[config.mk]
export PLATFORM = asap7
export DESIGN_NAME = regfile_arbiter
export DESIGN_NICKNAME = d
export VERILOG_FILES = /design/src/rtl/regfile_arbiter.sv
export SDC_FILE = /design/constraint.sdc
export NUM_CORES = 1
export LEC_CHECK = 0
export BUFFER_PORTS_ARGS = -buffer_cell BUFx4_ASAP7_75t_R
export CORE_ASPECT_RATIO = 0.9
export CORE_MARGIN = 1.2
export CORE_UTILIZATION = 52
export CORNER = TC
export DETAILED_ROUTE_END_ITERATION = 10
export GPL_ROUTABILITY_DRIVEN = 1
export PLACE_DENSITY = 0.94
export SLEW_MARGIN = 0
export SYNTH_ARGS = -nofsm -noshare
export SYNTH_HDL_FRONTEND = slang
export SYNTH_SLANG_ARGS = --single-unit
[constraint.sdc]
# times in ps, capacitances in fF
create_clock -name clock -period 480 [get_ports clock]
set_input_delay 24 -clock clock [delete_from_list [all_inputs] [get_ports clock]]
set_output_delay 24 -clock clock [all_outputs]
set_load 1 [all_outputs]
[src/rtl/regfile_arbiter.sv]
// Round-robin arbiter serializing two requesters onto one register file.
// A 4-cycle issue/wait/done sequence per access; clears take priority in IDLE.
module regfile_arbiter #(
  parameter int WORD_SIZE     = 16,
  parameter int REG_ADDR_SIZE = 3,
  parameter int REG_NUM       = 8
) (
  input  logic                     clock,
  input  logic                     reset,
  input  logic                     req_a,
  input  logic                     we_a,
  input  logic [REG_ADDR_SIZE-1:0] addr1_a,
  input  logic [REG_ADDR_SIZE-1:0] addr2_a,
  input  logic [WORD_SIZE-1:0]     wdata_a,
  output logic                     ack_a,
  output logic [WORD_SIZE-1:0]     rdata1_a,
  output logic [WORD_SIZE-1:0]     rdata2_a,
  input  logic                     req_b,
  input  logic                     we_b,
  input  logic [REG_ADDR_SIZE-1:0] addr1_b,
  input  logic [REG_ADDR_SIZE-1:0] addr2_b,
  input  logic [WORD_SIZE-1:0]     wdata_b,
  output logic                     ack_b,
  output logic [WORD_SIZE-1:0]     rdata1_b,
  output logic [WORD_SIZE-1:0]     rdata2_b,
  input  logic                     clear_req,
  output logic                     clear_done,
  output logic                     busy,
  output logic [REG_ADDR_SIZE-1:0] rf_num1,
  output logic [REG_ADDR_SIZE-1:0] rf_num2,
  output logic [WORD_SIZE-1:0]     rf_set_val,
  output logic                     rf_get_enable,
  output logic                     rf_set_enable,
  output logic                     rf_reset_enable,
  input  logic [WORD_SIZE-1:0]     rf_out1,
  input  logic [WORD_SIZE-1:0]     rf_out2
);

  localparam int unsigned RegSpan = 1 << REG_ADDR_SIZE;

  if (REG_NUM > RegSpan) begin : g_reg_num_check
    $error("REG_NUM does not fit in REG_ADDR_SIZE");
  end

  typedef enum logic [2:0] {
    IDLE, ISSUE, WAIT, DONE, CLEAR
  } state_t;

  state_t state_q, state_d;

  logic last_b_q, last_b_d;
  logic pend_q, pend_d;
  logic win_b_q, win_b_d;
  logic we_q, we_d;
  logic grant_b;

  logic [REG_ADDR_SIZE-1:0] num1_q, num1_d;
  logic [REG_ADDR_SIZE-1:0] num2_q, num2_d;
  logic [WORD_SIZE-1:0]     set_val_q, set_val_d;
  logic get_en_q, get_en_d;
  logic set_en_q, set_en_d;
  logic rst_en_q, rst_en_d;
  logic ack_a_q, ack_a_d;
  logic ack_b_q, ack_b_d;
  logic clr_done_q, clr_done_d;
  logic busy_q, busy_d;

  logic [WORD_SIZE-1:0] rd1_a_q, rd1_a_d;
  logic [WORD_SIZE-1:0] rd2_a_q, rd2_a_d;
  logic [WORD_SIZE-1:0] rd1_b_q, rd1_b_d;
  logic [WORD_SIZE-1:0] rd2_b_q, rd2_b_d;

  // b wins when alone, or when both ask and a was granted last
  assign grant_b = req_b & (~req_a | ~last_b_q);

  // Next-state and registered-output decode
  always_comb begin
    state_d    = state_q;
    last_b_d   = last_b_q;
    pend_d     = pend_q | clear_req;
    win_b_d    = win_b_q;
    we_d       = we_q;
    num1_d     = num1_q;
    num2_d     = num2_q;
    set_val_d  = set_val_q;
    get_en_d   = 1'b0;
    set_en_d   = 1'b0;
    rst_en_d   = 1'b0;
    ack_a_d    = 1'b0;
    ack_b_d    = 1'b0;
    clr_done_d = 1'b0;
    rd1_a_d    = rd1_a_q;
    rd2_a_d    = rd2_a_q;
    rd1_b_d    = rd1_b_q;
    rd2_b_d    = rd2_b_q;
    unique case (state_q)
      IDLE: begin
        if (pend_q || clear_req) begin
          state_d  = CLEAR;
          rst_en_d = 1'b1;
        end else if (req_a || req_b) begin
          state_d   = ISSUE;
          win_b_d   = grant_b;
          last_b_d  = grant_b;
          we_d      = grant_b ? we_b : we_a;
          num1_d    = grant_b ? addr1_b : addr1_a;
          num2_d    = grant_b ? addr2_b : addr2_a;
          set_val_d = grant_b ? wdata_b : wdata_a;
          set_en_d  = we_d;
          get_en_d  = ~we_d;
        end
      end
      ISSUE: state_d = WAIT;
      WAIT: begin
        state_d = DONE;
        if (!we_q) begin
          if (win_b_q) begin
            rd1_b_d = rf_out1;
            rd2_b_d = rf_out2;
          end else begin
            rd1_a_d = rf_out1;
            rd2_a_d = rf_out2;
          end
        end
      end
      DONE: begin
        state_d = IDLE;
        ack_a_d = ~win_b_q;
        ack_b_d = win_b_q;
      end
      CLEAR: begin
        state_d    = IDLE;
        clr_done_d = 1'b1;
        pend_d     = clear_req;
      end
      default: state_d = IDLE;
    endcase
    busy_d = (state_d != IDLE);
  end

  // State and output registers; last grant resets to b so a wins first
  always_ff @(posedge clock or posedge reset) begin
    if (reset) begin
      state_q    <= IDLE;
      last_b_q   <= 1'b1;
      pend_q     <= 1'b0;
      win_b_q    <= 1'b0;
      we_q       <= 1'b0;
      num1_q     <= '0;
      num2_q     <= '0;
      set_val_q  <= '0;
      get_en_q   <= 1'b0;
      set_en_q   <= 1'b0;
      rst_en_q   <= 1'b0;
      ack_a_q    <= 1'b0;
      ack_b_q    <= 1'b0;
      clr_done_q <= 1'b0;
      busy_q     <= 1'b0;
      rd1_a_q    <= '0;
      rd2_a_q    <= '0;
      rd1_b_q    <= '0;
      rd2_b_q    <= '0;
    end else begin
      state_q    <= state_d;
      last_b_q   <= last_b_d;
      pend_q     <= pend_d;
      win_b_q    <= win_b_d;
      we_q       <= we_d;
      num1_q     <= num1_d;
      num2_q     <= num2_d;
      set_val_q  <= set_val_d;
      get_en_q   <= get_en_d;
      set_en_q   <= set_en_d;
      rst_en_q   <= rst_en_d;
      ack_a_q    <= ack_a_d;
      ack_b_q    <= ack_b_d;
      clr_done_q <= clr_done_d;
      busy_q     <= busy_d;
      rd1_a_q    <= rd1_a_d;
      rd2_a_q    <= rd2_a_d;
      rd1_b_q    <= rd1_b_d;
      rd2_b_q    <= rd2_b_d;
    end
  end

  assign ack_a           = ack_a_q;
  assign ack_b           = ack_b_q;
  assign rdata1_a        = rd1_a_q;
  assign rdata2_a        = rd2_a_q;
  assign rdata1_b        = rd1_b_q;
  assign rdata2_b        = rd2_b_q;
  assign clear_done      = clr_done_q;
  assign busy            = busy_q;
  assign rf_num1         = num1_q;
  assign rf_num2         = num2_q;
  assign rf_set_val      = set_val_q;
  assign rf_get_enable   = get_en_q;
  assign rf_set_enable   = set_en_q;
  assign rf_reset_enable = rst_en_q;

endmodule

==> out/qor.csv, run 1 <==
metric,value,unit
distinct cell type count after synthesis,23,
nets@finish,853,
number of cell rows,39,
CP endpoint kind,flop,
post-synth top area share,0.545,
Synth Cell Area,68.9,sq um
Syn Inst Count,476,
post-layout min period,340,ps
DR DRC count,0,
M4 wire length,257,um
Final Cell Area,94.9,sq um
Top Layer Used,M5,
status,completed,
critical path class,reg -> reg,
worst hold path class,in -> reg,
RD Place Congestion,0.563,
Sw Share,0.311,
HP Start,clear_req,
post-DP HPWL,1.15,mm
root buffer cell,BUFx4,
"Hold Vio Cnt, Final",0,
Slew Limit Fails,0,
Clock Skews,4.48,ps
clock share of power,0.121,
switching pwr,0.000355,W
# H-tree levels,3,
total iterations of the first detailed-routing run,4,
GRT Overall Usage,0.0977,
"Seq/Total Area, Yosys",0.545,
largest net degree at the start of global routing,82,
crit path DAT,387,ps
Fill cells,539,
Reg area,37.5,sq um
worst-path fanout max,25,
input/output buffers,175,
Layout area overhead,37.8,%
first-pass GRT wire length,2.48,mm
num ports,176,
max-cap check violation count,0,
die width,14.5,um
starting density of the core,0.544,
Routed Antenna Nets,0,
CTS max path bufs,2,
TritonCTS buffer count,9,
TNS Setup,0,ps
internal power,0.000787,W
FF-to-FF path depth,3,
wire length on M2,533,um
post-synth top area cell,DFFASRHQNx1,
Reg-to-Reg End,we_q,
area of the multi-input gates,23.8,sq um
PD cells,12000,nW/um^2
Synth area leaders,"DFFASRHQNx1, OA21x2, NAND2x1",
Worst Max-Slew Pin Slew,267,ps
CTS tree,done,
Post-CTS Hold Buffers,34,
vias per cell,6.18,
Hold EP,pend_q,
Post-Route WL,1.56,mm
share of cells above drive strength 1,0.452,
Max VDD drop,3.54,mV
number of diodes,0,
Fmax,2940,MHz
Gate power share,0.465,
"setup slack, reg-to-reg",140,ps
post-CTS sizing,0,
Worst setup SP type,flop,
critical path required time,526,ps
DRT iter0 DRCs,161,
DR WL M3,713,um
vias in the first global route,5015,
placed cell area,90.5,sq um
Worst Hold Depth,4,
r2r startpoint,last_b_q,
Yosys warning count,1,
GRT overflow,0,
"Period Utilization, post-route",0.709,
Worst-path clk slew,27,ps
Rel. slew slack,0.166,
Post-CTS Setup Bufs,0,
die area,194,sq um
number of synthesized register bits,99,
mean area per synthesized cell,0.145,sq um
RSZ-0062 raised after global routing,false,
Vias,5268,
Clock Latency Late Sink,65,ps
Core ar.,127,sq um
Sink Count,99,
sequential power share,0.414,
Vert. Die Dim,13.3,um
WL/cell,1.83,um
Leak,68.0,nW
Final setup viols,0,
==> flip-flops by register name, summed over array words and instances (netlist names), 2 cells and up <==
signal	count
rdata1_a	16
rdata1_b	16
rdata2_a	16
rdata2_b	16
rf_set_val	16
rf_num1	3
rf_num2	3
state_q	2
==> worst max-delay path by stage <==
stage	from	end	slack [ps]	cells past startpoint
global placement	state_q[0]	win_b_q	161	4
global route	last_b_q	we_q	132	3
detailed placement	last_b_q	we_q	154	3
CTS	last_b_q	we_q	150	3
floorplan	reset	last_b_q	78	1
finish	last_b_q	we_q	140	3
==> logic make-up (layout without fill, tap and decap cells) <==
| kind of cell | count (synthesis) | after routing | share of synthesized area |
|---|---|---|---|
| buf+inv | 131 | 331 | 0.110 |
| compound gates | 141 | 141 | 0.210 |
| flops | 99 | 99 | 0.545 |
| xor+xnor | 1 | 1 | 0.00233 |
| simple gates | 103 | 103 | 0.133 |
| other cells | 1 | 99 | 0.000635 |
==> cells in the final DEF (no fill, tap or decap) <==
cell type,synthesis,final
AND2x2,3,3
AND3x1,2,2
AND4x1,1,1
AO21x1,24,24
BUFx2,14,38
BUFx3,9,3
BUFx4,0,184
BUFx8,0,4
DFFASRHQNx1,99,99
INVx1,101,100
INVx3,0,2
NAND2x1,88,88
NAND3x1,1,1
NOR2x1,2,2
OA211x2,25,25
OA21x2,88,88
OAI21x1,4,4
OR2x2,1,1
OR3x1,3,3
OR4x1,1,1
OR5x2,1,1
TIEHIx1,1,99
XOR2x2,1,1
==> per-stage QoR <==
| step | utilization | total power (W) | setup WS [ps] | hold slack, ps | std cells |
|---|---|---|---|---|---|
| 2_1_floorplan | - | 0.000790 | 78.4 | 28.6 | 574 |
| 3_3_place_gp | 0.714 | 0.000992 | 161 | 57.7 | 800 |
| 3_5_place_dp | 0.714 | 0.00100 | 154 | 58.1 | 800 |
| 4_1_cts | 0.747 | 0.00114 | 150 | 2.11 | 849 |
| 5_1_grt | 0.749 | 0.00118 | 132 | 0.0414 | 852 |
| 6_report | 0.749 | 0.00114 | 140 | 2.56 | 852 |
==> synth_stat cells, drive strengths merged <==
master	n
OR4	1
OA21	88
OR5	1
AND4	1
BUF	30
NAND3	1
OR3	3
XOR2	1
AND2	3
AND3	2
TIEHI	1
NAND2	88
NOR2	2
OR2	1
DFFASRHQN	99
AO21	24
OAI21	4
OA211	25
INV	101
==> final cells by class <==
| class | count | area share |
|---|---|---|
| clock buffer | 14 | 0.0178 |
| clock inverter | 1 | 0.000768 |
| timing repair buffer | 215 | 0.219 |
| tap | 78 | 0.0240 |
| tie | 99 | 0.0456 |
| multi-input combinational | 245 | 0.250 |
| inverter | 101 | 0.0468 |
| sequential | 99 | 0.395 |
==> layer usage <==
layer | track usage | up-vias
M1 | - | 1966
M2 | 0.221 | 2781
M3 | 0.179 | 451
M4 | 0.0547 | 70
M5 | 0.0300 | 0
M6 | 0 | 0
M7 | 0 | -
==> worst max-delay path: stages (launching register included) <==
cell and delay [ps]:
DFFASRHQNx1 125, OAI21x1 114, AO21x1 46, OA21x2 25
==> power groups by stage <==
stage	registers, W	logic, W	clock network, W
after floorplan	0.000459	0.000331	0
after global placement	0.000476	0.000516	0
after detailed placement	0.000478	0.000524	0
after CTS	0.000472	0.000532	0.000139
after global routing	0.000479	0.000557	0.000147
final	0.000473	0.000530	0.000139
Note: power is estimated with default switching activity, not from simulation.
==> run 2: changes to the inputs <==
--- a/config.mk
+++ b/config.mk
@@ -5,14 +5,15 @@
 export SDC_FILE = /design/constraint.sdc
 export NUM_CORES = 1
 export LEC_CHECK = 0
+export ABC_AREA = 1
 export BUFFER_PORTS_ARGS = -buffer_cell BUFx4_ASAP7_75t_R
 export CORE_ASPECT_RATIO = 0.9
 export CORE_MARGIN = 1.2
-export CORE_UTILIZATION = 52
+export CORE_UTILIZATION = 49
 export CORNER = TC
 export DETAILED_ROUTE_END_ITERATION = 10
 export GPL_ROUTABILITY_DRIVEN = 1
-export PLACE_DENSITY = 0.94
+export PLACE_DENSITY = 0.9
 export SLEW_MARGIN = 0
 export SYNTH_ARGS = -nofsm -noshare
 export SYNTH_HDL_FRONTEND = slang
==> constraint.sdc (replaced) <==
# times in ps, capacitances in fF
create_clock -name clock -period 310 [get_ports clock]
set_input_delay 15.5 -clock clock [delete_from_list [all_inputs] [get_ports clock]]
set_output_delay 15.5 -clock clock [all_outputs]
set_load 1 [all_outputs]
==> out/qor.csv, run 2 <==
metric,value,unit,change
switching pwr,0.000948,W,+170%
number of diodes,0,,unchanged
TNS Setup,0,ps,unchanged
num ports,176,,unchanged
CTS tree,done,,
DR DRC count,0,,unchanged
Hold WS,1.55,ps,-1.01 ps
share of cells above drive strength 1,0.330,,-0.122
Worst-path clk slew,27,ps,about the same
HP Start,we_b,,
Sink Count,99,,unchanged
Post-CTS Setup Bufs,0,,unchanged
Gate power share,0.578,,+0.113
WL/cell,1.70,um,-7.5%
Async SR Flop Fraction,1.00,,unchanged
critical path class,reg -> reg,,
top post-synthesis cells by count,"INVx1, DFFASRHQNx1, NAND2x1",,
RSZ-0062 raised after global routing,false,,
PD cells,19000,nW/um^2,+58%
Worst Max-Slew Pin Slew,169,ps,-97.6 ps
"commonest cells after routing, fill and taps aside","BUFx4, INVx1, BUFx2",,
largest net degree at the start of global routing,67,,-18%
Syn Inst Count,627,,+32%
die width,16.5,um,+13%
crit path to,rdata2_a[11],,
RD Place Congestion,0.547,,-2.9%
Post-Route WL,1.86,mm,+19%
Synth Cell Area,87.5,sq um,+27%
DRT iter0 DRCs,97,,-40%
distinct cell type count after synthesis,25,,+8.7%
input/output buffers,175,,unchanged
critical path required time,358,ps,-168 ps
first-pass GRT wire length,3.02,mm,+22%
sequential power share,0.319,,-0.095
post-CTS sizing,0,,unchanged
Layout area overhead,36.4,%,
die area,248,sq um,+28%
Clock Skews,3.48,ps,-0.998 ps
Vias,6470,,+23%
Compound-Gate Fraction of Synth Area,0.154,,-0.0558
mean area per synthesized cell,0.139,sq um,-3.7%
Adder-Cell Fraction of Synth Area,0,,unchanged
internal power,0.00132,W,+68%
status,completed,,
Reg-to-Reg End,rdata2_a[11],,
"Period Utilization, post-route",0.871,,+0.162
GRT Overall Usage,0.0938,,-0.00386
"Top FF cell, synth",DFFASRHQNx1,,
vias per cell,5.90,,-4.6%
post-synth top area share,0.429,,-0.115
Synth area leaders,"DFFASRHQNx1, NAND3x1, OAI21x1",,
Slew Limit Fails,0,,unchanged
number of cell rows,46,,+18%
starting density of the core,0.503,,-0.0401
worst hold path class,in -> reg,,
"Hold Vio Cnt, Final",0,,unchanged
# H-tree levels,3,,unchanged
Core ar.,174,sq um,+37%
"setup slack, reg-to-reg",40,ps,-100 ps
Final setup viols,0,,unchanged
crit path from,state_q[0],,
Vert. Die Dim,15.1,um,+13%
Clock Latency Late Sink,65,ps,about the same
Post-CTS Hold Buffers,112,,+230%
total iterations of the first detailed-routing run,4,,unchanged
most frequent cell after synthesis,INVx1,,
crit path DAT,318,ps,-68 ps
nets@finish,1083,,+27%
root buffer cell,BUFx4,,
vias in the first global route,6225,,+24%
Simple-Gate Fraction of Synth Area,0.280,,+0.147
Routed Antenna Nets,0,,unchanged
FF-to-FF path depth,6,,+3
CP endpoint kind,flop,,
post-DP HPWL,1.33,mm,+16%
"commonest non-fill, non-tap cell in the layout",BUFx4,,
Worst setup SP type,flop,,
r2r startpoint,state_q[0],,
Rel. slew slack,0.471,,+0.305
max-cap check violation count,0,,unchanged
post-synth top area cell,DFFASRHQNx1,,
Max VDD drop,5.29,mV,+49%
clock share of power,0.103,,-0.018
"Seq/Total Area, Yosys",0.429,,-0.115
TritonCTS buffer count,9,,unchanged
Fmax,3700,MHz,+26%
GRT overflow,0,,unchanged
Sw Share,0.418,,+0.107
Yosys warning count,1,,unchanged
post-layout min period,270,ps,-70.3 ps
Leak,80.2,nW,+18%
largest family of logic cells by synthesized area,simple AND/OR/NAND/NOR gates,,
worst-path fanout max,20,,-20%
CTS max path bufs,2,,unchanged
number of synthesized register bits,99,,unchanged
xor and xnor area share after synthesis,0,,-0.00233
[run 2: final cells by class]
| class | count | area (sq um) |
|---|---|---|
| inverter | 153 | 6.82 |
| timing repair buffer | 303 | 28.0 |
| tap | 92 | 2.68 |
| multi-input combinational | 335 | 38.0 |
| clock buffer | 14 | 1.75 |
| sequential | 99 | 37.5 |
| fill | 763 | 54.5 |
| clock inverter | 2 | 0.175 |
| tie | 99 | 4.33 |
[run 2: cell families after synthesis]
| group | count (synthesis) |
|---|---|
| compound gates | 116 |
| simple gates | 219 |
| other cells | 1 |
| buf+inv | 192 |
| flops | 99 |
[run 2: how the worst min path moves through the flow]
stage / endpoint / cells past startpoint
2_1_floorplan: pend_q / 1
3_3_place_gp: rdata2_a[12] / 2
3_5_place_dp: rdata2_a[12] / 2
4_1_cts: we_q / 5
5_1_grt: we_q / 5
6_report: we_q / 5
[run 2: power by group through the flow]
stage	Combinational (W)	Sequential (W)	Clock, W
after CTS	0.00132	0.000725	0.000234
after floorplan	0.000929	0.000725	0
final	0.00131	0.000724	0.000233
after global routing	0.00139	0.000734	0.000245
after global placement	0.00127	0.000734	0
after detailed placement	0.00129	0.000739	0
[run 2: per-stage QoR]
step                      utilization  std cells  setup slack [ps]  instance area [sq um]  power (W)
after floorplan                     -        725              76.7                   91.8    0.00165
after global placement          0.628        969              51.6                    109    0.00201
after detailed placement        0.628        969              41.9                    109    0.00202
after CTS                       0.687       1097              43.4                    119    0.00228
after global routing            0.687       1097              29.3                    119    0.00237
final                           0.687       1097              40.0                    119    0.00227
[run 2: critical path: stages, from the launching register on]
cell         delay (ps)
DFFASRHQNx1          81
NAND2x2              32
NOR2x2               19
NAND2x2              35
BUFx6f               37
OAI21x1              17
NAND2x1              19
[run 2: metal layers]
layer | GRT usage | routed length, um | vias up
M1 | - | - | 2524
M6 | 0 | 0 | 0
M4 | 0.0513 | 286 | 79
M5 | 0.0283 | 68 | 0
M3 | 0.189 | 917 | 422
M2 | 0.191 | 588 | 3445
M7 | 0 | 0 | -
==> run 3: changes to the inputs <==
--- a/config.mk
+++ b/config.mk
@@ -5,11 +5,10 @@
 export SDC_FILE = /design/constraint.sdc
 export NUM_CORES = 1
 export LEC_CHECK = 0
-export ABC_AREA = 1
 export BUFFER_PORTS_ARGS = -buffer_cell BUFx4_ASAP7_75t_R
 export CORE_ASPECT_RATIO = 0.9
 export CORE_MARGIN = 1.2
-export CORE_UTILIZATION = 49
+export CORE_UTILIZATION = 47
 export CORNER = TC
 export DETAILED_ROUTE_END_ITERATION = 10
 export GPL_ROUTABILITY_DRIVEN = 1
@@ -18,3 +17,4 @@
 export SYNTH_ARGS = -nofsm -noshare
 export SYNTH_HDL_FRONTEND = slang
 export SYNTH_SLANG_ARGS = --single-unit
+export TNS_END_PERCENT = 1
==> out/qor.csv, run 3 (synthesis gave the netlist of run 1 again) <==
metric,value,unit,change
status,completed,,
starting density of the core,0.491,,-0.0128
largest net degree at the start of global routing,65,,-3.0%
Leak,73.6,nW,-8.2%
WL/cell,1.82,um,+7.2%
vias per cell,6.07,,+3.0%
# H-tree levels,3,,unchanged
internal power,0.00122,W,-7.6%
DRT iter0 DRCs,203,,+110%
GRT Overall Usage,0.0986,,+0.00475
GRT overflow,0,,unchanged
number of diodes,0,,unchanged
post-layout min period,281,ps,+11.3 ps
number of cell rows,41,,-11%
TritonCTS buffer count,9,,unchanged
Reg area,37.5,sq um,unchanged
"commonest cells after routing, fill and taps aside","BUFx4, INVx1, DFFASRHQNx1, TIEHIx1, BUFx2",,
RD Place Congestion,0.583,,+6.5%
CTS max path bufs,2,,unchanged
switching pwr,0.000564,W,-40%
Sw Share,0.316,,-0.102
Vias,5595,,-14%
Clock Skews,4.31,ps,+0.826 ps
first-pass GRT wire length,2.72,mm,-9.7%
vias in the first global route,5446,,-13%
Clock Latency Late Sink,65,ps,about the same
Worst-path clk slew,27,ps,about the same
Slew Limit Fails,0,,unchanged
TNS Setup,0,ps,unchanged
input/output buffers,175,,unchanged
critical path class,reg -> reg,,
Fill cells,597,,-22%
final worst setup slack,28.8,ps,-11.3 ps
PD cells,17900,nW/um^2,-6.2%
total iterations of the first detailed-routing run,4,,unchanged
crit path DAT,328,ps,+10 ps
root buffer cell,BUFx4,,
fin cells,921,,-16%
Worst Max-Slew Pin Slew,153,ps,-15.7 ps
share of cells above drive strength 1,0.495,,+0.164
Final setup viols,0,,unchanged
CTS tree,done,,
sequential power share,0.401,,+0.082
max-cap check violation count,0,,unchanged
DR DRC count,0,,unchanged
RSZ-0062 raised after global routing,false,,
Rel. slew slack,0.520,,+0.0490
post-DP HPWL,1.18,mm,-11%
nets@finish,917,,-15%
area of the multi-input gates,23.8,sq um,-37%
"Hold Vio Cnt, Final",0,,unchanged
"Period Utilization, post-route",0.907,,+0.0363
Sink Count,99,,unchanged
worst hold path class,in -> reg,,
dpl ws,49.5,ps,+7.65 ps
CP endpoint kind,flop,,
Core ar.,140,sq um,-19%
"commonest non-fill, non-tap cell in the layout",BUFx4,,
Fmax,3560,MHz,-4.0%
post-CTS sizing,0,,unchanged
Layout area overhead,45.1,%,
Worst setup SP type,flop,,
final core utilization,0.712,,+0.0255
Max VDD drop,6.09,mV,+15%
Cells after DPL,814,,-16%
critical path required time,357,ps,about the same
Routed Antenna Nets,0,,unchanged
worst-path fanout max,64,,+220%
Post-Route WL,1.68,mm,-10%
clock share of power,0.116,,+0.013
Vert. Die Dim,13.9,um,-7.9%
num ports,176,,unchanged
Gate power share,0.483,,-0.095
die width,15.2,um,-8.0%
Hold WS,2.91,ps,+1.37 ps
die area,211,sq um,-15%
## run 3: cell count changes in the layout (fill, tap and decap cells not counted), moves of 3 or more
cell,delta
OA211x2,+25
OAI21x1,-65
AO21x1,+22
NAND2x2,-3
BUFx6f,-6
BUFx3,+3
NOR2x1,-68
INVx1,-49
NAND3x1,-65
NAND2x1,+17
BUFx2,-20
OA21x2,+88
AOI21x1,-45
## run 3: critical path, stage by stage, from the launching register on
cell and delay [ps]:
DFFASRHQNx1 66, BUFx3 29, NAND3x1 13, OR3x1 33, BUFx10 34, NAND2x1 29, OA21x2 27
## run 3: what timing repair did
| action | in CTS | in global routing |
|---|---|---|
| hold endpoints to repair | 130 | 0 |
| hold buffers | 91 | 0 |
| setup buffers | 0 | 0 |
## run 3: cell type report
type / instances / share of cell area
flip-flops and latches: 99 / 0.375
repair buffers: 279 / 0.259
multi-input cells: 245 / 0.238
inverters: 101 / 0.0445
tie cells: 99 / 0.0433
well taps: 82 / 0.0239
clock buffers: 13 / 0.0141
clock inverters: 3 / 0.00262
## run 3: final timing paths
check,cells past startpoint,startpoint,end,slack (ps)
setup / recovery,6,state_q[0],rdata2_a[10],29
hold / removal,4,we_a,rf_get_enable,3
setup reg to reg,6,state_q[0],rdata2_a[10],29
hold reg to reg,1,pend_q,pend_q,60
max in group asynchronous,5,reset,rdata2_b[4],181
min in group asynchronous,4,reset,rdata2_a[10],14
## run 3: metrics by stage
stage	cell area (sq um)	power, W
3_5_place_dp	91.7	0.00157
2_1_floorplan	73.2	0.00122
3_3_place_gp	91.7	0.00155
5_1_grt	100	0.00185
4_1_cts	100	0.00179
6_report	100	0.00179
## run 3: power by group through the flow
stage	sequential (W)	clock, W	combinational, W
2_1_floorplan	0.000709	0	0.000513
6_report	0.000716	0.000207	0.000863
3_5_place_dp	0.000725	0	0.000843
5_1_grt	0.000725	0.000221	0.000906
4_1_cts	0.000715	0.000209	0.000865
3_3_place_gp	0.000722	0	0.000828
## run 3: routing by layer
metal | routed length, um | track usage | part of all wire | vias up
M7 | 0 | 0 | 0 | -
M6 | 0 | 0 | 0 | 0
M5 | 67 | 0.0321 | 0.040 | 0
M4 | 245 | 0.0480 | 0.15 | 68
M3 | 806 | 0.194 | 0.48 | 425
M2 | 555 | 0.213 | 0.33 | 3007
M1 | - | - | - | 2095
